This design was run with a modified .lib file in place of the original IHP SG13G2 PDK's. Gate delays, capacitances and power were changed (see the excerpt below), so these are not the results of the original IHP SG13G2. The PDK's .lef, .gds and wire RC files are unchanged.

<file path="src/rtl/mem_subword_unit_pkg.sv">
// Shared definitions for the sub-word load/store engine: access sizes, FSM states
// and the lane helpers used by the top-level store merge.
package mem_subword_unit_pkg;

  localparam logic [1:0] SZ_B = 2'b00;
  localparam logic [1:0] SZ_H = 2'b01;
  localparam logic [1:0] SZ_W = 2'b10;

  typedef enum logic [2:0] {
    ST_IDLE  = 3'd0,
    ST_READ  = 3'd1,
    ST_MERGE = 3'd2,
    ST_WRITE = 3'd3,
    ST_RESP  = 3'd4,
    ST_ERR   = 3'd5
  } state_t;

  function automatic logic is_misaligned(input logic [1:0] size, input logic [1:0] off);
    logic bad;
    case (size)
      SZ_B:    bad = 1'b0;
      SZ_H:    bad = off[0];
      SZ_W:    bad = (off != 2'b00);
      default: bad = 1'b1;
    endcase
    return bad;
  endfunction

  // Replace the addressed little-endian lane of word with the low bits of wdata.
  function automatic logic [31:0] merge_lane(input logic [31:0] word, input logic [31:0] wdata,
                                             input logic [1:0] off, input logic [1:0] size);
    logic [31:0] res;
    res = word;
    case (size)
      SZ_B: begin
        case (off)
          2'b00:   res[7:0]   = wdata[7:0];
          2'b01:   res[15:8]  = wdata[7:0];
          2'b10:   res[23:16] = wdata[7:0];
          default: res[31:24] = wdata[7:0];
        endcase
      end
      SZ_H: begin
        if (off[1]) res[31:16] = wdata[15:0];
        else        res[15:0]  = wdata[15:0];
      end
      default: res = wdata;
    endcase
    return res;
  endfunction

endpackage

</file>
<file path="src/rtl/mem_subword_unit_ldext.sv">
// Load lane extractor: selects the byte/halfword lane of a memory word and
// sign- or zero-extends it to 32 bits; words pass through unchanged.
module ldext
  import mem_subword_unit_pkg::*;
(
  input  logic [31:0] word,
  input  logic [1:0]  addr,
  input  logic [1:0]  size,
  input  logic        uns,
  output logic [31:0] result
);

  logic [7:0]  byte_s;
  logic [15:0] half_s;

  // Lane select and extension.
  always_comb begin
    byte_s = 8'h00;
    half_s = 16'h0000;
    result = 32'h0000_0000;
    case (size)
      SZ_B: begin
        case (addr)
          2'b00:   byte_s = word[7:0];
          2'b01:   byte_s = word[15:8];
          2'b10:   byte_s = word[23:16];
          default: byte_s = word[31:24];
        endcase
        result = {{24{byte_s[7] & ~uns}}, byte_s};
      end
      SZ_H: begin
        if (addr[1]) half_s = word[31:16];
        else         half_s = word[15:0];
        result = {{16{half_s[15] & ~uns}}, half_s};
      end
      default: result = word;
    endcase
  end

endmodule

</file>
<file path="src/rtl/mem_subword_unit.sv">
// Sub-word load/store engine between the datapath and a word-only data memory.
// Byte/half stores are done as a read-modify-write of the containing word.
module mem_subword_unit
  import mem_subword_unit_pkg::*;
#(
  parameter int AW = 32
) (
  input  logic          clk,
  input  logic          rst_n,
  input  logic          req_valid,
  output logic          req_ready,
  input  logic          req_we,
  input  logic [1:0]    req_size,
  input  logic          req_unsigned,
  input  logic [AW-1:0] req_addr,
  input  logic [31:0]   req_wdata,
  output logic          rsp_valid,
  output logic [31:0]   rsp_rdata,
  output logic          rsp_err,
  output logic          mem_en,
  output logic          mem_we,
  output logic [AW-1:0] mem_addr,
  output logic [31:0]   mem_wdata,
  input  logic [31:0]   mem_rdata
);

  state_t        state_r, state_nxt_s;
  logic          we_r;
  logic [1:0]    size_r;
  logic          uns_r;
  logic [AW-1:0] addr_r;
  logic [31:0]   wdata_r;
  logic [31:0]   ext_s;
  logic          accept_s;

  assign accept_s = req_valid && (state_r == ST_IDLE);

  ldext u_ldext (
    .word   (mem_rdata),
    .addr   (addr_r[1:0]),
    .size   (size_r),
    .uns    (uns_r),
    .result (ext_s)
  );

  // State register.
  always_ff @(posedge clk or negedge rst_n) begin
    if (!rst_n) state_r <= ST_IDLE;
    else        state_r <= state_nxt_s;
  end

  // Request capture on acceptance.
  always_ff @(posedge clk or negedge rst_n) begin
    if (!rst_n) begin
      we_r    <= 1'b0;
      size_r  <= 2'b00;
      uns_r   <= 1'b0;
      addr_r  <= {AW{1'b0}};
      wdata_r <= 32'h0000_0000;
    end else if (accept_s) begin
      we_r    <= req_we;
      size_r  <= req_size;
      uns_r   <= req_unsigned;
      addr_r  <= req_addr;
      wdata_r <= req_wdata;
    end else begin
      we_r    <= we_r;
      size_r  <= size_r;
      uns_r   <= uns_r;
      addr_r  <= addr_r;
      wdata_r <= wdata_r;
    end
  end

  // Next-state decode; full-word stores skip the read.
  always_comb begin
    state_nxt_s = state_r;
    case (state_r)
      ST_IDLE: begin
        if (!req_valid)                                 state_nxt_s = ST_IDLE;
        else if (is_misaligned(req_size, req_addr[1:0])) state_nxt_s = ST_ERR;
        else if (req_we && (req_size == SZ_W))          state_nxt_s = ST_WRITE;
        else                                            state_nxt_s = ST_READ;
      end
      ST_READ:  state_nxt_s = we_r ? ST_MERGE : ST_RESP;
      ST_MERGE: state_nxt_s = ST_RESP;
      ST_WRITE: state_nxt_s = ST_RESP;
      ST_RESP:  state_nxt_s = ST_IDLE;
      ST_ERR:   state_nxt_s = ST_IDLE;
      default:  state_nxt_s = ST_IDLE;
    endcase
  end

  // Output decode from state and latched request only (mem_rdata feeds data, not control).
  always_comb begin
    req_ready = 1'b0;
    rsp_valid = 1'b0;
    rsp_rdata = 32'h0000_0000;
    rsp_err   = 1'b0;
    mem_en    = 1'b0;
    mem_we    = 1'b0;
    mem_addr  = {AW{1'b0}};
    mem_wdata = 32'h0000_0000;
    case (state_r)
      ST_IDLE: req_ready = 1'b1;
      ST_READ: begin
        mem_en   = 1'b1;
        mem_addr = {addr_r[AW-1:2], 2'b00};
      end
      ST_MERGE: begin
        mem_en    = 1'b1;
        mem_we    = 1'b1;
        mem_addr  = {addr_r[AW-1:2], 2'b00};
        mem_wdata = merge_lane(mem_rdata, wdata_r, addr_r[1:0], size_r);
      end
      ST_WRITE: begin
        mem_en    = 1'b1;
        mem_we    = 1'b1;
        mem_addr  = {addr_r[AW-1:2], 2'b00};
        mem_wdata = wdata_r;
      end
      ST_RESP: begin
        rsp_valid = 1'b1;
        rsp_rdata = we_r ? 32'h0000_0000 : ext_s;
      end
      ST_ERR: begin
        rsp_valid = 1'b1;
        rsp_err   = 1'b1;
      end
      default: req_ready = 1'b0;
    endcase
  end

endmodule

</file>
<file path="config.mk">
export PLATFORM = ihp-sg13g2
export DESIGN_NAME = mem_subword_unit
export DESIGN_NICKNAME = d
export VERILOG_FILES = /design/src/rtl/mem_subword_unit_pkg.sv /design/src/rtl/mem_subword_unit_ldext.sv /design/src/rtl/mem_subword_unit.sv
export SDC_FILE = /design/constraint.sdc
export NUM_CORES = 1
export LEC_CHECK = 0
export BUFFER_PORTS_ARGS = -buffer_cell sg13g2_buf_2
export CORE_ASPECT_RATIO = 0.6
export CORE_MARGIN = 17
export CORE_UTILIZATION = 30
export CTS_BUF_LIST = sg13g2_buf_4
export DETAILED_ROUTE_END_ITERATION = 7
export LIB_FILES = /design/modified/sg13g2_stdcell_typ_1p20V_25C.lib
export PLACE_DENSITY = 0.51
export SLEW_MARGIN = 15
export SYNTH_ARGS = -nofsm -noshare
export SYNTH_HDL_FRONTEND = slang
export SYNTH_SLANG_ARGS = --single-unit
export TNS_END_PERCENT = 50
</file>
<file path="constraint.sdc">
create_clock -name clk -period 2.3 [get_ports clk]
set_clock_uncertainty 0.2 [all_clocks]
set_input_delay 0.23 -clock clk [delete_from_list [all_inputs] [get_ports clk]]
set_output_delay 0.23 -clock clk [all_outputs]
set_load 0.02 [all_outputs]
</file>
<file path="ihp-sg13g2_excerpts/config.mk">
# From ihp-sg13g2/config.mk (excerpt)
# The design's config.mk overrides what is set with ?=.
export DONT_USE_CELLS += \
sg13g2_lgcp_1 \
sg13g2_sighold \
sg13g2_slgcp_1 \
sg13g2_dfrbp_2
export IO_PLACER_V ?= Metal2
export IO_PLACER_H ?= Metal3
export MIN_ROUTING_LAYER    ?= Metal2
export MAX_ROUTING_LAYER    ?= Metal5
</file>
<file path="ihp-sg13g2_excerpts/tech.lef">
# From ihp-sg13g2/lef/sg13g2_tech.lef (excerpt)
LAYER Metal1
  TYPE ROUTING ;
  DIRECTION HORIZONTAL ;
  PITCH 0.42 ;
  WIDTH 0.16 ;
END Metal1
LAYER Metal2
  TYPE ROUTING ;
  DIRECTION VERTICAL ;
  PITCH 0.48 ;
  WIDTH 0.20 ;
END Metal2
LAYER Metal3
  TYPE ROUTING ;
  DIRECTION HORIZONTAL ;
  PITCH 0.42 ;
  WIDTH 0.20 ;
END Metal3
LAYER Metal4
  TYPE ROUTING ;
  DIRECTION VERTICAL ;
  PITCH 0.48 ;
  WIDTH 0.20 ;
END Metal4
LAYER Metal5
  TYPE ROUTING ;
  DIRECTION HORIZONTAL ;
  PITCH 0.42 ;
  WIDTH 0.20 ;
END Metal5
# From ihp-sg13g2/lef/sg13g2_stdcell.lef (excerpt)
SITE CoreSite
  CLASS CORE ;
  SIZE 0.48 BY 3.78 ;
END CoreSite
</file>
<file path="ihp-sg13g2_excerpts/setRC.tcl">
# From ihp-sg13g2/setRC.tcl (excerpt)
# kohm/um and pF/um, for estimates until the routed wires are extracted.
set_layer_rc -layer Metal2 -resistance 2.53519E-03 -capacitance 1.69121E-04
set_layer_rc -layer Metal3 -resistance 1.54329E-03 -capacitance 1.82832E-04
set_layer_rc -layer Metal4 -resistance 6.31424E-04 -capacitance 1.66454E-04
set_layer_rc -layer Metal5 -resistance 6.84051E-04 -capacitance 8.57431E-05
set_wire_rc -signal -resistance 2.07259E-03 -capacitance 1.73072E-04
set_wire_rc -clock -resistance 2.48603E-03 -capacitance 1.44812E-04
</file>
<file path="ihp-sg13g2_excerpts/modified/cells.lib">
/* modified .lib (not the original values) */
/* An excerpt, not the whole library; the values are the modified ones that the flow read. Cells:
   for some kinds of gate, the type with the most total area after synthesis of run 1. Some cells of
   the worst setup path after synthesis of run 1 are included. Delay tables are given for some arcs
   of that path, cut to the rows and columns near its slews and loads. The other tables are samples,
   cut to their first index points. Everything else is left out. */
/* /design/modified/sg13g2_stdcell_typ_1p20V_25C.lib (modified) */
library (sg13g2_stdcell_typ_1p20V_25C) {
  delay_model : table_lookup;
  capacitive_load_unit (1,pf);
  leakage_power_unit : "1pW";
  time_unit : "1ns";
  voltage_unit : "1V";
  input_threshold_pct_fall : 50;
  input_threshold_pct_rise : 50;
  nom_voltage : 1.2;
  output_threshold_pct_fall : 50;
  output_threshold_pct_rise : 50;
  slew_lower_threshold_pct_fall : 20;
  slew_lower_threshold_pct_rise : 20;
  slew_upper_threshold_pct_fall : 80;
  slew_upper_threshold_pct_rise : 80;
  power_lut_template (POWER_7x7ds1) {
    variable_1 : input_transition_time;
    variable_2 : total_output_net_capacitance;
  }
  lu_table_template (TIMING_DELAY_7x7ds1) {
    variable_1 : input_net_transition;
    variable_2 : total_output_net_capacitance;
  }
  power_lut_template (passive_POWER_7x1ds1) {
    variable_1 : input_transition_time;
  }
  cell (sg13g2_a21oi_1) {
    area : 9.072;
    cell_leakage_power : 128.214;
    pin (Y) {
      direction : "output";
      function : "!((A1*A2)+B1)";
      timing () {
        related_pin : "A1";
        timing_sense : negative_unate;
        timing_type : combinational;
        cell_rise (TIMING_DELAY_7x7ds1) {
          index_1 ("0.0186, 0.0966");
          index_2 ("0.001, 0.0234");
          values ( \
            "0.0844384, 0.321665", \
            "0.130766, 0.380092" \
          );
        }
      }
      internal_power () {
        related_pin : "B1";
        rise_power (POWER_7x7ds1) {
          index_1 ("0.0186, 0.0966, 0.174");
          index_2 ("0.001, 0.0234");
          values ( \
            "0.00242526, 0.00290915", \
            "0.00236097, 0.00264001", \
            "0.00252751, 0.00255723" \
          );
        }
      }
    }
    pin (A1) {
      direction : "input";
      capacitance : 0.00280295;
    }
    pin (A2) {
      direction : "input";
      capacitance : 0.00283603;
    }
    pin (B1) {
      direction : "input";
      capacitance : 0.00267681;
    }
  }
  cell (sg13g2_and2_1) {
    area : 9.072;
    cell_leakage_power : 99.0792;
    pin (X) {
      direction : "output";
      function : "(A*B)";
      timing () {
        related_pin : "A";
        timing_sense : positive_unate;
        timing_type : combinational;
        cell_rise (TIMING_DELAY_7x7ds1) {
          index_1 ("0.0186, 0.0966");
          index_2 ("0.001, 0.0234");
          values ( \
            "0.119335, 0.243148", \
            "0.177277, 0.302841" \
          );
        }
      }
    }
    pin (A) {
      direction : "input";
      capacitance : 0.0032799;
    }
    pin (B) {
      direction : "input";
      capacitance : 0.00327159;
    }
  }
  cell (sg13g2_buf_16) {
    area : 45.36;
    pin (X) {
      direction : "output";
      function : "A";
      timing () {
        related_pin : "A";
        timing_sense : positive_unate;
        timing_type : combinational;
        cell_fall (TIMING_DELAY_7x7ds1) {
          index_1 ("0.0186, 0.0966, 0.174");
          index_2 ("0.001, 0.3744");
          values ( \
            "0.124352, 0.255233", \
            "0.197309, 0.330739", \
            "0.24575, 0.383202" \
          );
        }
      }
    }
    pin (A) {
      direction : "input";
      capacitance : 0.0151744;
    }
  }
  cell (sg13g2_buf_8) {
    area : 23.5872;
    cell_leakage_power : 429.468;
    pin (X) {
      direction : "output";
      function : "A";
      timing () {
        related_pin : "A";
        timing_sense : positive_unate;
        timing_type : combinational;
        cell_fall (TIMING_DELAY_7x7ds1) {
          index_1 ("0.0186, 0.0966, 0.174");
          index_2 ("0.001, 0.1872");
          values ( \
            "0.12419, 0.25331", \
            "0.19739, 0.328893", \
            "0.246126, 0.381892" \
          );
        }
      }
    }
    pin (A) {
      direction : "input";
      capacitance : 0.00762354;
    }
  }
  cell (sg13g2_dfrbpq_1) {
    area : 48.9888;
    cell_leakage_power : 382.887;
    pin (Q) {
      direction : "output";
      function : "IQ";
      timing () {
        related_pin : "CLK";
        timing_sense : non_unate;
        timing_type : rising_edge;
        cell_fall (TIMING_DELAY_7x7ds1) {
          index_1 ("0.0186, 0.0966");
          index_2 ("0.001, 0.0234, 0.039");
          values ( \
            "0.296227, 0.401507, 0.467964", \
            "0.368436, 0.473958, 0.540678" \
          );
        }
      }
    }
    pin (CLK) {
      direction : "input";
      capacitance : 0.00265889;
      internal_power () {
        rise_power (passive_POWER_7x1ds1) {
          index_1 ("0.0186, 0.0966");
          values ( \
            "0.0122619, 0.0118332" \
          );
        }
      }
    }
    pin (D) {
      direction : "input";
      capacitance : 0.00136284;
    }
    pin (RESET_B) {
      direction : "input";
      capacitance : 0.00488319;
    }
    ff (IQ,IQN) {
      clear : "RESET_B'";
      clocked_on : "CLK";
      next_state : "D";
    }
  }
  cell (sg13g2_inv_1) {
    area : 5.4432;
    cell_leakage_power : 44.7323;
    pin (Y) {
      direction : "output";
      function : "!(A)";
      timing () {
        related_pin : "A";
        timing_sense : negative_unate;
        timing_type : combinational;
        cell_rise (TIMING_DELAY_7x7ds1) {
          index_1 ("0.0186, 0.0966");
          index_2 ("0.001, 0.0234, 0.039");
          values ( \
            "0.0388673, 0.160455, 0.242179", \
            "0.0752851, 0.240746, 0.325726" \
          );
        }
      }
    }
    pin (A) {
      direction : "input";
      capacitance : 0.00272408;
    }
  }
  cell (sg13g2_mux2_1) {
    area : 18.144;
    cell_leakage_power : 246.339;
    pin (X) {
      direction : "output";
      function : "(!S*A0)+(S*A1)";
      timing () {
        related_pin : "A0";
        timing_sense : positive_unate;
        timing_type : combinational;
        cell_rise (TIMING_DELAY_7x7ds1) {
          index_1 ("0.0186, 0.0966");
          index_2 ("0.001, 0.0234, 0.039");
          values ( \
            "0.080873, 0.153164, 0.198604", \
            "0.117227, 0.189858, 0.235397" \
          );
        }
      }
      internal_power () {
        related_pin : "S";
        rise_power (POWER_7x7ds1) {
          index_1 ("0.0186, 0.0966");
          index_2 ("0.001, 0.0234");
          values ( \
            "0.00980291, 0.010214", \
            "0.00970426, 0.0100945" \
          );
        }
      }
    }
    pin (A0) {
      direction : "input";
      capacitance : 0.00266933;
    }
    pin (A1) {
      direction : "input";
      capacitance : 0.00276923;
    }
    pin (S) {
      direction : "input";
      capacitance : 0.0048483;
    }
  }
  cell (sg13g2_nand2_1) {
    area : 7.2576;
    cell_leakage_power : 85.3079;
    pin (Y) {
      direction : "output";
      function : "!(A*B)";
    }
    pin (A) {
      direction : "input";
      capacitance : 0.0026262;
    }
    pin (B) {
      direction : "input";
      capacitance : 0.00271009;
    }
  }
  cell (sg13g2_nand2b_2) {
    area : 14.5152;
    pin (Y) {
      direction : "output";
      function : "!(!A_N*B)";
      timing () {
        related_pin : "A_N";
        timing_sense : positive_unate;
        timing_type : combinational;
        cell_fall (TIMING_DELAY_7x7ds1) {
          index_1 ("0.0186, 0.0966, 0.174");
          index_2 ("0.001, 0.0468, 0.078");
          values ( \
            "0.135584, 0.303055, 0.410508", \
            "0.197043, 0.364876, 0.472467", \
            "0.239148, 0.409046, 0.516676" \
          );
        }
      }
    }
    pin (A_N) {
      direction : "input";
      capacitance : 0.00200171;
    }
    pin (B) {
      direction : "input";
      capacitance : 0.00511025;
    }
  }
  cell (sg13g2_nor2_1) {
    area : 7.2576;
    cell_leakage_power : 95.362;
    pin (Y) {
      direction : "output";
      function : "!(A+B)";
      timing () {
        related_pin : "A";
        timing_sense : negative_unate;
        timing_type : combinational;
        cell_rise (TIMING_DELAY_7x7ds1) {
          index_1 ("0.0186, 0.0966, 0.174");
          index_2 ("0.001, 0.0234, 0.039");
          values ( \
            "0.0444648, 0.183292, 0.278458", \
            "0.0695472, 0.216282, 0.311768", \
            "0.0831761, 0.245068, 0.341772" \
          );
        }
      }
    }
    pin (A) {
      direction : "input";
      capacitance : 0.00410492;
    }
    pin (B) {
      direction : "input";
      capacitance : 0.00394073;
    }
  }
  cell (sg13g2_o21ai_1) {
    area : 9.072;
    cell_leakage_power : 86.1152;
    pin (Y) {
      direction : "output";
      function : "!((A1+A2)*B1)";
      timing () {
        related_pin : "A1";
        timing_sense : negative_unate;
        timing_type : combinational;
        cell_rise (TIMING_DELAY_7x7ds1) {
          index_1 ("0.0186, 0.0966");
          index_2 ("0.001, 0.0234");
          values ( \
            "0.133683, 0.447254", \
            "0.190697, 0.512064" \
          );
        }
      }
    }
    pin (A1) {
      direction : "input";
      capacitance : 0.00458531;
    }
    pin (A2) {
      direction : "input";
      capacitance : 0.00454322;
    }
    pin (B1) {
      direction : "input";
      capacitance : 0.0043651;
    }
  }
  cell (sg13g2_or2_1) {
    area : 9.072;
    cell_leakage_power : 74.6817;
    pin (X) {
      direction : "output";
      function : "(A+B)";
      timing () {
        related_pin : "A";
        timing_sense : positive_unate;
        timing_type : combinational;
        cell_rise (TIMING_DELAY_7x7ds1) {
          index_1 ("0.0186, 0.0966, 0.174");
          index_2 ("0.001, 0.0234, 0.039");
          values ( \
            "0.0732767, 0.159043, 0.215506", \
            "0.12159, 0.208036, 0.264568", \
            "0.152746, 0.240323, 0.296802" \
          );
        }
      }
    }
    pin (A) {
      direction : "input";
      capacitance : 0.00313531;
    }
    pin (B) {
      direction : "input";
      capacitance : 0.00291734;
    }
  }
  cell (sg13g2_tielo) {
    area : 7.2576;
    cell_leakage_power : 31.2379;
    pin (L_LO) {
      direction : "output";
      function : "0";
    }
  }
}
</file>
# results with the modified .lib
======== Yosys cells after proc, flatten, opt, wreduce, memory -nomap -nowiden ========
Cells that the tools add are included.
operators by class
  mux-type cells .......................... 29
  order comparisons ....................... 0
  eq/ne operators ......................... 10
  add/subtract/negate cells ............... 0
  div/mod/pow operators ................... 0
  shift operators ......................... 0
  multiply operators ...................... 0
  reduce and logical (&&, ||, !) cells .... 11
  bitwise logic cells ..................... 3
operators with widths
  operator                                                         count
  32-bit one-hot mux with 2 select lines                           3
  32-bit 2-to-1 mux                                                3
  16-bit 2-to-1 mux                                                4
  8-bit 2-to-1 mux                                                 5
  8-bit one-hot mux with 3 select lines                            1
  3-bit 2-to-1 mux                                                 3
  3-bit one-hot mux with 3 select lines                            1
  1-bit 2-to-1 mux                                                 7
  2-bit by 1-bit == test with 1-bit output, second input constant  3
  3-bit by 2-bit == test with 1-bit output, second input constant  2
  3-bit == test, second input constant                             2
  2-bit logical NOT                                                3
  3-bit OR reduction                                               2
  2-bit == test, second input constant                             2
  2-bit OR reduction                                               2
  3-bit by 1-bit == test with 1-bit output, second input constant  1
  3-bit logical NOT                                                1
  1-bit one-hot mux with 3 select lines                            1
  1-bit bitwise AND                                                2
  1-bit logical AND                                                2
  2-bit 2-to-1 mux                                                 1
  2-bit nonzero test                                               1
  1-bit inverter                                                   1
word-level totals
  bits in read-only memories .............. 0
  word-level logic and storage cells ...... 59
  RAM bits ................................ 0
  memories ................................ 0
  latch bits .............................. 0
  flip-flop bits (word level) ............. 71

======== Longest topological paths before layout ========
Gate-level depths: netlist of run 1.
  depth after elaboration ................. 7
  depth in mapped cells ................... 8
  depth with buffers taken out ............ 4

======== Cells and area by module ========
From an unflattened synthesis of run 1, not the netlist that was laid out.
second synthesis, totals
  cell total of the unflattened synthesis .. 542
  area, all modules ....................... 8937.0 µm²
modules (own cells, without submodules)
  module            cells an instance  times used  area an instance (µm²)
  mem_subword_unit  412                1           7660.1
  ldext             130                1           1276.9

======== Least setup slack after synthesis of run 1 ========
No wires, ideal clock.
  path type ............................... reg2out
  from .................................... register state_r[2]
  to ...................................... output mem_wdata[16]
  path buffers ............................ 4
  path slack .............................. -0.001 ns
  data required time ...................... 1.870 ns
  arrival ................................. 1.871 ns
  cell stages (with the launch flop) ...... 8
  path through ............................ dfrbpq_1 > buf_8 > nand2b_2 > buf_8 > nand2b_2 > buf_8 > buf_16 > o21ai_1
on the way
  cells in the longest elaborated chain, start to end .. 2
  elaborated cells between the ends (all ways) .. 3
  those cells by class .................... eq/ne (2); mux (1)
RTL lines
  item                                        RTL line                 RTL
  from (decl)                                 mem_subword_unit.sv:27   state_t state_r, state_nxt_s;
  from (signal assigned)                      mem_subword_unit.sv:49   else state_r <= state_nxt_s;
  3-bit by 2-bit == test with 1-bit output    mem_subword_unit.sv:104  case (state_r)
  32-bit one-hot mux with 2 select lines (*)  mem_subword_unit.sv:104
  to (decl)                                   mem_subword_unit.sv:23   output logic [31:0] mem_wdata,
Every way passes the cells marked *; elsewhere a longest branch is shown, timed or not.

======== Worst setup path in the final report of run 1 ========
  from .................................... register addr_r[1]
  to ...................................... output mem_wdata[12]
on the way
  cells in the longest elaborated chain, start to end .. 4
  elaborated cells between the ends (all ways) .. 5
  those cells by class .................... eq/ne (1); mux (4)
RTL lines
  item                                        RTL line                    RTL
  from (decl)                                 mem_subword_unit.sv:31      logic [AW-1:0] addr_r;
  from (signal assigned)                      mem_subword_unit.sv:58      addr_r <= {AW{1'b0}};
  from (signal assigned)                      mem_subword_unit.sv:64      addr_r <= req_addr;
  from (signal assigned)                      mem_subword_unit.sv:70      addr_r <= addr_r;
  2-bit by 1-bit == test with 1-bit output    mem_subword_unit_pkg.sv:36  case (off)
  8-bit 2-to-1 mux                            mem_subword_unit_pkg.sv:36
  32-bit one-hot mux with 2 select lines (*)  mem_subword_unit_pkg.sv:34  case (size)
  32-bit one-hot mux with 2 select lines (*)  mem_subword_unit.sv:104
Marked as above.

======== The excerpt's cells in the synthesized netlist of run 1 ========
cells by type
  library cell      count  area (µm²)
  dfrbpq_1          71     3478.2
  mux2_1            71     1288.2
  a21oi_1           61     553.4
  nand2_1           58     420.9
  and2_1            32     290.3
  buf_8             8      188.7
  nor2_1            23     166.9
  buf_16            2      90.7
  o21ai_1           10     90.7
  or2_1             9      81.6
  inv_1             6      32.7
  nand2b_2          2      29.0
  tielo             1      7.3
  other types (20)  174    1920.5
  all cells         528    8639.2

======== Slew, load and delay along the worst setup path after synthesis of run 1 ========
No wires, ideal clock.
launch
  path type ............................... reg2out
  clock arrival at the launching flip-flop .. 0.0000 ns
arcs
  library cell  arc     edges       input transition (ns)  fanout  output load (pF)  arc delay (ns)
  dfrbpq_1      CLK->Q  rise->fall  0.0000                 1       0.0075            0.3095
  buf_8         A->X    fall->fall  0.0636                 6       0.0212            0.1806
  nand2b_2      A_N->Y  fall->fall  0.0493                 1       0.0075            0.1836
  buf_8         A->X    fall->fall  0.0659                 5       0.0259            0.1860
  nand2b_2      A_N->Y  fall->fall  0.0528                 1       0.0075            0.1863
  buf_8         A->X    fall->fall  0.0846                 7       0.0394            0.2131
  buf_16        A->X    fall->fall  0.0635                 10      0.0514            0.1842
  o21ai_1       A1->Y   fall->rise  0.0531                 1       0.0200            0.4278
at the end point
  arrival ................................. 1.8711 ns
  data required time ...................... 1.8700 ns
  path slack .............................. -0.0011 ns

# results with the modified .lib
==> results of run 1 <==
layer usage:
metal | up-vias | part of all wire [%] | global-route usage, %
Metal4 | 0 | 2.7 | 0.0763
Metal2 | 2455 | 49 | 20.1
Metal3 | 128 | 48 | 15.7
Metal5 | - | 0 | 0
Metal1 | 2667 | - | -
path summary, 6_finish.rpt:
check / from / endpoint / cells past startpoint
worst min register to register: wdata_r[28] / wdata_r[28] / 1
worst max-delay path: addr_r[1] / mem_wdata[12] / 7
worst max register to register: state_r[1] / wdata_r[25] / 6
worst min-delay path: wdata_r[28] / wdata_r[28] / 1
min in group asynchronous: rst_n / addr_r[1] / 2
max in group asynchronous: rst_n / wdata_r[15] / 4
cells in the mapped netlist (6+ instances only):
| cell type | number |
|---|---|
| and2_1 | 32 |
| nand3b_1 | 21 |
| nor2b_1 | 15 |
| a21o_1 | 23 |
| or2_1 | 9 |
| nand2_1 | 58 |
| buf_1 | 12 |
| buf_4 | 7 |
| nand2b_1 | 11 |
| o21ai_1 | 10 |
| a22oi_1 | 26 |
| buf_8 | 8 |
| nor3_1 | 9 |
| nor2_1 | 23 |
| buf_2 | 20 |
| dfrbpq_1 | 71 |
| nor4_1 | 7 |
| and3_1 | 9 |
| inv_1 | 6 |
| mux2_1 | 71 |
| a21oi_1 | 61 |
cells by family (layout without fill, tap and decap cells):
group | Yosys count | in the layout | share of synthesized area, %
muxes | 71 | 71 | 14.9
buffers and inverters | 55 | 443 | 7.90
and+or+nand+nor | 206 | 206 | 22.1
AOI/OAI and AO/OA | 124 | 124 | 14.8
other | 1 | 2 | 0.0840
DFF | 71 | 71 | 40.3
power by group through the flow:
stage	combinational, uW	sequential, uW	clock (uW)
after floorplan	2140	2980	0
after global placement	3030	3130	0
after detailed placement	3050	3140	0
after CTS	3560	3100	557
after global routing	4130	3160	611
final	3860	3100	525
registers in the layout, summed over array words and instances (netlist names):
signal / flops
addr_r: 32
size_r: 2
state_r: 3
wdata_r: 32
we_r: 1
uns_r: 1
through the flow:
stage | total power, uW | instances
4_1_cts | 7210 | 909
5_1_grt | 7900 | 917
3_5_place_dp | 6190 | 800
2_1_floorplan | 5110 | 529
6_report | 7480 | 917
3_3_place_gp | 6160 | 800
timing repair:
item / CTS / global route
hold endpoints to repair: 73 / 0
setup buffers: 13 / 8
setup endpoints to repair: 142 / 118
pin swaps: 42 / 34
hold buffers: 70 / 0
gates resized for setup: 128 / 62
layout make-up:
cell class	instances	area, um^2
fillers	1619	14000
repair buffers	411	5400
multi-input cells	401	4880
flip-flops and latches	71	3490
clock buffers	17	247
clock inverters	9	49.0
inverters	6	34.5
tie cells	2	14.5
worst max-delay path, cell delays in order (launching register included):
cell	delay, ns
dfrbpq_2	0.49
buf_8	0.26
buf_8	0.19
nand2b_1	0.13
a21oi_2	0.25
a22oi_1	0.30
nand2_1	0.23
buf_8	0.27
==> flow_metrics.tcl, run 1 <==
set metrics [dict create \
    timing.final.crit_share_pct 139 \
    post-route-util_pct 50.3 \
    ys.warnings.count 1 \
    synth_ff_type "dfrbpq_1" \
    cts_tree "built" \
    drtPass1Iterations 4 \
    synth_area_mm2 0.00864 \
    synth.distinct_cells 33 \
    cts_made_buffers 17 \
    maxCapViolCount 0 \
    switching_share_pct 33.3 \
    violations "fanout limit, setup timing" \
    net-switching-power_uw 2490 \
    nets 1013 \
    final.min_clock_period_ns 3.19 \
    final_common_cell "buf_2" \
    synth.area.top_cells "dfrbpq_1 40%, mux2_1 15%, a21oi_1 6.4%" \
    n_tap_cell 0 \
    antenna_cells 0 \
    layout_common_cells "186 x buf_2, 81 x buf_8, 71 x mux2_1" \
    grt_pass1_wl_mm 41.3 \
    ios 204 \
    cp.required_ns 1.87 \
    synth_cells 528 \
    p_seq_share_pct 41.4 \
    routed_wl_mm 28.7 \
    netlist.area_leader.share_pct 40.3 \
    critical_path_peak_fanout 8 \
    synth_area_per_cell_um2 16.4 \
    intPower_uw 4990 \
    route.metal4.wl_um 768 \
    cp.arrival_ns 2.76 \
    grt_remaining_overflow 0 \
    cts_sinks 71 \
    final_cell_area_mm2 0.0141 \
    drtIter0Drc 287 \
    clkTransAtPathRegs_ns 0.11 \
    antenna_found_initial 0 \
    p_clk_share_pct 7.0 \
    p_leak_uw 0.597 \
    end_kind "primary output" \
    rsz0062_at_grt "yes" \
    vdd_drop_max_v 0.00992 \
    synth-seq-area-share_pct 40.3 \
    pwr-share-comb_pct 51.6 \
    dieArea_mm2 0.0419 \
    drcViolationCount 0 \
    crit_type "flip-flop to primary output" \
    coreArea_mm2 0.0281 \
    dpl-instance-area_mm2 0.0110 \
    clk_path_buf_depth 2 \
    relSlewSlack_pct 80.8 \
    hold_viol_final 0 \
    grt_pass1_vias 5637 \
    wl_metal3_mm 13.8 \
    max_freq_ghz 0.313 \
    status "finished with violations" \
    drive_gt1_share_pct 42.3 \
    grt_usage_pct 8.83 \
    finalSetupTns_ns -54.56 \
    ctsHtreeMaxLevel 4 \
    cts_root_buf "buf_4" \
    initial_core_util_pct 30.8 \
    grt_max_degree 17 \
    whs_ns 0.361 \
    final_max_slew_viol_count 0 \
    r2r_slack_ns 0.16 \
    drv_fanout 1 \
    cp-start-kind "flip-flop" \
    wl_per_cell_um 31.3 \
    fp-row-count 34 \
    viasPerCell 5.73 \
    synth-seq-cells 71 \
    area_growth_pct 63.4 \
    vias 5250 \
    die_w_um 253 \
    die_h_um 165 \
    metal2_length_mm 14.1 \
    tightestPinTransition_ns 0.482 \
    setup_violations 97 \
    pre_cts_ws_ns -0.229 \
    yosysTopAreaCell "dfrbpq_1" \
    detail-route-antenna-nets 0 \
    layout_setup_ws_ns -0.893 \
    powerDensity_mw_per_mm2 530 \
    io_buffers 201 \
    min_path_type "flip-flop to flip-flop" \
    insertion_delay_ns 0.62 \
    dp_hpwl_mm 22.8 \
    gp_congestion 0.559 \
]
Power figures use the tool's default switching activity.
==> run 2, diff against run 1 <==
--- a/config.mk
+++ b/config.mk
@@ -11,6 +11,7 @@
 export CORE_UTILIZATION = 30
 export CTS_BUF_LIST = sg13g2_buf_4
 export DETAILED_ROUTE_END_ITERATION = 7
+export GPL_ROUTABILITY_DRIVEN = 0
 export LIB_FILES = /design/modified/sg13g2_stdcell_typ_1p20V_25C.lib
 export PLACE_DENSITY = 0.51
 export SLEW_MARGIN = 15
==> constraint.sdc (replaced) <==
create_clock -name clk -period 3.8 [get_ports clk]
set_clock_uncertainty 0.2 [all_clocks]
set_input_delay 0.38 -clock clk [delete_from_list [all_inputs] [get_ports clk]]
set_output_delay 0.38 -clock clk [all_outputs]
set_load 0.02 [all_outputs]
# results with the modified .lib
==> run 2 against run 1 <==
Compared with the run above:
- the flow finishes with violations (fanout limit)
- global-route usage decreased by 0.065 points
- final cell count decreased by 7.4%
- cell area decreased by 16%
- flip-flop and latch count unchanged
- routed wire length decreased by 2.7%
- via count decreased by 6.2%
==> flow_metrics.tcl, run 2 (synthesis results as in run 1) <==
set metrics [dict create \
    grt_pass1_vias 5408 \
    dieArea_mm2 0.0419 \
    grt_use_metal3_pct 15.5 \
    grt_pass1_wl_mm 40.8 \
    grt.busiest_layer "Metal2" \
    violations "fanout limit" \
    final_common_cell "buf_2" \
    rsz0062_at_grt "yes" \
    min_path_type "primary input to flip-flop" \
    layout_common_cells "222 x buf_2, 71 x mux2_1, 68 x dlygate4sd3_1" \
    die_h_um 165 \
    fp-row-count 34 \
    final_max_slew_viol_count 0 \
    dp_hpwl_mm 22.6 \
    cts_tree "built" \
    max_freq_ghz 0.281 \
    drcViolationCount 0 \
    io_buffers 201 \
    insertion_delay_ns 0.62 \
    n_tap_cell 0 \
    clk_path_buf_depth 2 \
    critPathMaxStageDelay_ns 0.50 \
    cts_root_buf "buf_4" \
    metal2_length_mm 13.8 \
    maxCapViolCount 0 \
    drtPass1Iterations 4 \
    multi_input_area_mm2 0.00449 \
    post-route-util_pct 42.3 \
    grt_usage_pct 8.76 \
    use_metal4_pct 0.262 \
    end_kind "primary output" \
    clkTransAtPathRegs_ns 0.10 \
    setup_violations 0 \
    cts_sinks 71 \
    antenna_cells 0 \
    route.metal4.wl_um 580 \
    crit_type "flip-flop to primary output" \
    crit_top_cell "buf_2" \
    relSlewSlack_pct 79.4 \
    final.min_clock_period_ns 3.55 \
    cp.required_ns 3.22 \
    powerDensity_mw_per_mm2 334 \
    wl_metal3_mm 13.5 \
    drtIter0Drc 173 \
    die_w_um 253 \
    nets 945 \
    area_growth_pct 37.5 \
    cp-start-kind "flip-flop" \
    fillers 1763 \
    drv_fanout 1 \
    hold_viol_final 0 \
    antenna_found_initial 0 \
    tightestPinTransition_ns 0.517 \
    cp_slowest_cell "dfrbpq_2" \
    critical_path_peak_fanout 8 \
    detail-route-antenna-nets 0 \
    ctsHtreeMaxLevel 4 \
    status "finished with violations" \
    vdd_drop_max_v 0.00652 \
    timing.final.crit_share_pct 93.5 \
    grtUsagemetal2_pct 19.9 \
    viasPerCell 5.80 \
    grt_max_degree 17 \
    top_regs "addr_r: 32 flops, wdata_r: 32 flops, state_r: 3 flops" \
    grt_remaining_overflow 0 \
    cts_made_buffers 17 \
    total_power_uw 3970 \
    drive_gt1_share_pct 31.1 \
    routed_wl_mm 27.9 \
    initial_core_util_pct 30.8 \
    finalSetupTns_ns 0 \
    vias 4923 \
    ios 204 \
    coreArea_mm2 0.0281 \
    area.sequential_mm2 0.00349 \
    p_leak_uw 0.630 \
    path_cells "buf_1 -> nor2b_2 -> o21ai_1 -> buf_2 -> nand2_1 -> a21oi_1 -> buf_2" \
    wl_per_cell_um 32.9 \
    cp.arrival_ns 2.97 \
]
## run 2: cell count changes in the layout (fill, tap and decap cells not counted), sizes merged
cell,delta
dlygate4sd3,-2
buf,-66
## run 2: final timing paths
kind | startpoint | to | slack (ns) | cells after the start
max | size_r[0] | mem_wdata[2] | 0.25 | 7
min | req_valid | state_r[2] | 0.1 | 4
max reg2reg | state_r[0] | addr_r[31] | 0.91 | 6
min reg2reg | wdata_r[30] | wdata_r[30] | 0.36 | 1
max in group asynchronous | rst_n | state_r[1] | 2.11 | 3
min in group asynchronous | rst_n | addr_r[2] | 0.38 | 2
## run 2: per-stage QoR
stage	cell area [um^2]	hold WS, ns	setup slack, ns	instances
floorplan	8650	0.293	1.35	529
global placement	10300	0.310	0.670	749
detailed placement	10300	0.310	0.573	749
CTS	11800	0.0626	-0.00628	845
global route	11900	0.0934	-0.0556	849
finish	11900	0.0988	0.247	849
## run 2: final cells by class
| class | count | area share (%) |
|---|---|---|
| tie | 2 | 0.122 |
| clock buffer | 17 | 2.08 |
| inverter | 6 | 0.275 |
| clock inverter | 9 | 0.412 |
| timing repair buffer | 343 | 30.0 |
| sequential | 71 | 29.3 |
| multi-input combinational | 401 | 37.8 |
## run 2: metal layers
metal	vias to the layer above	share of wire (%)
Metal5	-	0
Metal1	2527	-
Metal3	113	48
Metal2	2281	49
Metal4	2	2.1
## run 2: repair_timing
item	in CTS	in global routing
setup buffers	2	4
pin swaps	1	2
hold buffers	68	0
cloned	0	0
gates resized for setup	4	25
endpoints found under the setup margin	16	64
hold endpoints to repair	69	0
## run 2: report_power, final
group,internal (uW),switching [uW]
combinational,825,937
sequential,1670,212
clock,130,192
## run 2: critical path, delay by kind of cell, from the launching register on
family / cells / cell delay, ns
flops: 1 / 0.50
buf+inv: 3 / 1.01
compound gates: 2 / 0.54
simple gates: 2 / 0.30
==> run 3, diff against run 2 <==
--- a/config.mk
+++ b/config.mk
@@ -13,7 +13,7 @@
 export DETAILED_ROUTE_END_ITERATION = 7
 export GPL_ROUTABILITY_DRIVEN = 0
 export LIB_FILES = /design/modified/sg13g2_stdcell_typ_1p20V_25C.lib
-export PLACE_DENSITY = 0.51
+export PLACE_DENSITY = 0.5
 export SLEW_MARGIN = 15
 export SYNTH_ARGS = -nofsm -noshare
 export SYNTH_HDL_FRONTEND = slang
# results with the modified .lib
==> run 3 against run 2 <==
Compared with the run above:
- the run still ends with fanout limit unresolved
- sequential power about the same
- cell area increased by 0.57%
- first-iteration DRC count increased by 55%
- count of clock-buffer cells in the layout unchanged
- via count increased by 1.4%
- non-clock buffer count increased by 5
- clock power about the same
- sequential share of layout area decreased by 0.18 points
- largest cell class unchanged
==> flow_metrics.tcl, run 3 (synthesis results as in run 1) <==
set metrics [dict create \
    dieArea_mm2 0.0419 \
    status "finished with violations" \
    area_growth_pct 38.3 \
    violations "fanout limit" \
    detail-route-antenna-nets 0 \
    net-switching-power_uw 1340 \
    metal2_length_mm 13.6 \
    die_h_um 165 \
    cts_tree "built" \
    routed_wl_mm 28.0 \
    min_path_type "primary input to flip-flop" \
    die_w_um 253 \
    top_regs "addr_r: 32 flops, wdata_r: 32 flops, state_r: 3 flops" \
    ios 204 \
    crit_type "flip-flop to primary output" \
    hold_end "state_r[2]" \
    cp.arrival_ns 3.02 \
    fp-row-count 34 \
    antenna_cells 0 \
    critical_path_peak_fanout 8 \
    drtIter0Drc 268 \
    nets 950 \
    wl_metal3_mm 13.7 \
    cp_slowest_cell "dfrbpq_2" \
    crit_top_cell "buf_2" \
    relSlewSlack_pct 76.7 \
    multi_input_area_mm2 0.00449 \
    vias 4990 \
    dp_hpwl_mm 22.8 \
    timing.final.crit_share_pct 94.8 \
    clk_path_buf_depth 2 \
    cts_sinks 71 \
    hp-start "req_valid" \
    drv_fanout 1 \
    antenna_found_initial 0 \
    fillers 1744 \
    n_tap_cell 0 \
    tightestPinTransition_ns 0.583 \
    drcViolationCount 0 \
    setup_violations 0 \
    area.sequential_mm2 0.00348 \
    max_freq_ghz 0.278 \
    io_buffers 201 \
    cts_made_buffers 17 \
    drive_gt1_share_pct 30.8 \
    hold_viol_final 0 \
    wl_per_cell_um 32.8 \
    cts_root_buf "buf_4" \
    coreArea_mm2 0.0281 \
    final_common_cell "buf_2" \
    final.min_clock_period_ns 3.60 \
    end_kind "primary output" \
    clkTransAtPathRegs_ns 0.10 \
    insertion_delay_ns 0.62 \
    powerDensity_mw_per_mm2 332 \
    initial_core_util_pct 30.8 \
    maxCapViolCount 0 \
    route.metal4.wl_um 713 \
    drtPass1Iterations 5 \
    worstHoldPathCells 4 \
    ff2ff_path_depth 6 \
    viasPerCell 5.84 \
    layout_common_cells "221 x buf_2, 71 x mux2_1, 69 x dlygate4sd3_1" \
    vdd_drop_max_v 0.00506 \
    grt_remaining_overflow 0 \
    grt_pass1_wl_mm 40.3 \
    intPower_uw 2630 \
    switching_share_pct 33.8 \
    r2r_slack_ns 0.74 \
    cp.required_ns 3.22 \
    cp-start-kind "flip-flop" \
    grt_max_degree 17 \
    final_max_slew_viol_count 0 \
    p_leak_uw 0.630 \
    pwr-share-comb_pct 44.6 \
    p_seq_share_pct 47.3 \
    grt_pass1_vias 5358 \
    total_power_uw 3970 \
    grt_usage_pct 8.67 \
    rr_startpoint "state_r[0]" \
    ctsHtreeMaxLevel 4 \
    p_clk_share_pct 8.1 \
    whs_ns 0.0938 \
    critPathMaxStageDelay_ns 0.49 \
    path_cells "buf_8 -> buf_2 -> buf_2 -> nor2b_1 -> a21o_1 -> a22oi_1 -> a21oi_2 -> buf_2" \
    reg2reg_to "addr_r[20]" \
    finalSetupTns_ns 0 \
]
run 3: changes by cell type in the layout (fill, tap and decap cells not counted), sizes merged:
| cell | delta |
|---|---|
| buf | +4 |
| dlygate4sd3 | +1 |
run 3: worst max-delay path, delay by kind of cell (launching register included):
| family | cells | cell delay (ns) |
|---|---|---|
| buf+inv | 4 | 1.15 |
| compound gates | 3 | 0.67 |
| flops | 1 | 0.49 |
| simple gates | 1 | 0.10 |
run 3: cell type report:
class | count | share of cell area [%]
clock buffers | 17 | 2.06
tie cells | 2 | 0.121
inverters | 6 | 0.273
repair buffers | 348 | 30.4
multi-input cells | 401 | 37.6
clock inverters | 9 | 0.410
flip-flops and latches | 71 | 29.1
run 3: how the worst max path moves through the flow:
stage | end | start | cells after the start | slack (ns)
floorplan | mem_wdata[16] | state_r[2] | 7 | 1.35
global placement | mem_wdata[30] | addr_r[1] | 8 | 0.69
detailed placement | rsp_rdata[11] | addr_r[1] | 8 | 0.64
CTS | mem_wdata[26] | size_r[0] | 7 | 0.005
global route | mem_addr[20] | state_r[0] | 6 | -0.0006
finish | rsp_rdata[12] | addr_r[1] | 8 | 0.20
run 3: power by group through the flow:
stage                     sequential (uW)  combinational [uW]  clock (uW)
final                                1880                1770         323
after global routing                 1920                1920         368
after CTS                            1880                1730         338
after detailed placement             1910                1690           0
after global placement               1900                1670           0
after floorplan                      1800                1290           0
run 3: metrics by stage:
step / util, % / instances / setup WS, ns / area [um^2]
floorplan: - / 529 / 1.35 / 8650
global placement: 37.0 / 752 / 0.694 / 10400
detailed placement: 37.0 / 752 / 0.643 / 10400
CTS: 42.1 / 847 / 0.00535 / 11800
global route: 42.6 / 854 / -0.000647 / 12000
finish: 42.6 / 854 / 0.199 / 12000
run 3: routing by layer:
metal / share of wire, % / global-route usage [%] / vias to the layer above
Metal1: - / - / 2532
Metal2: 49 / 19.8 / 2349
Metal3: 49 / 15.4 / 105
Metal4: 2.5 / 0.0872 / 4
Metal5: 0.014 / 0 / -
run 3: repair_timing:
| action | CTS | global route |
|---|---|---|
| resized for setup | 5 | 22 |
| hold buffers | 69 | 0 |
| pin swaps | 0 | 1 |
| setup buffers | 0 | 7 |
| setup endpoints to repair | 13 | 55 |
| hold endpoints to repair | 73 | 0 |
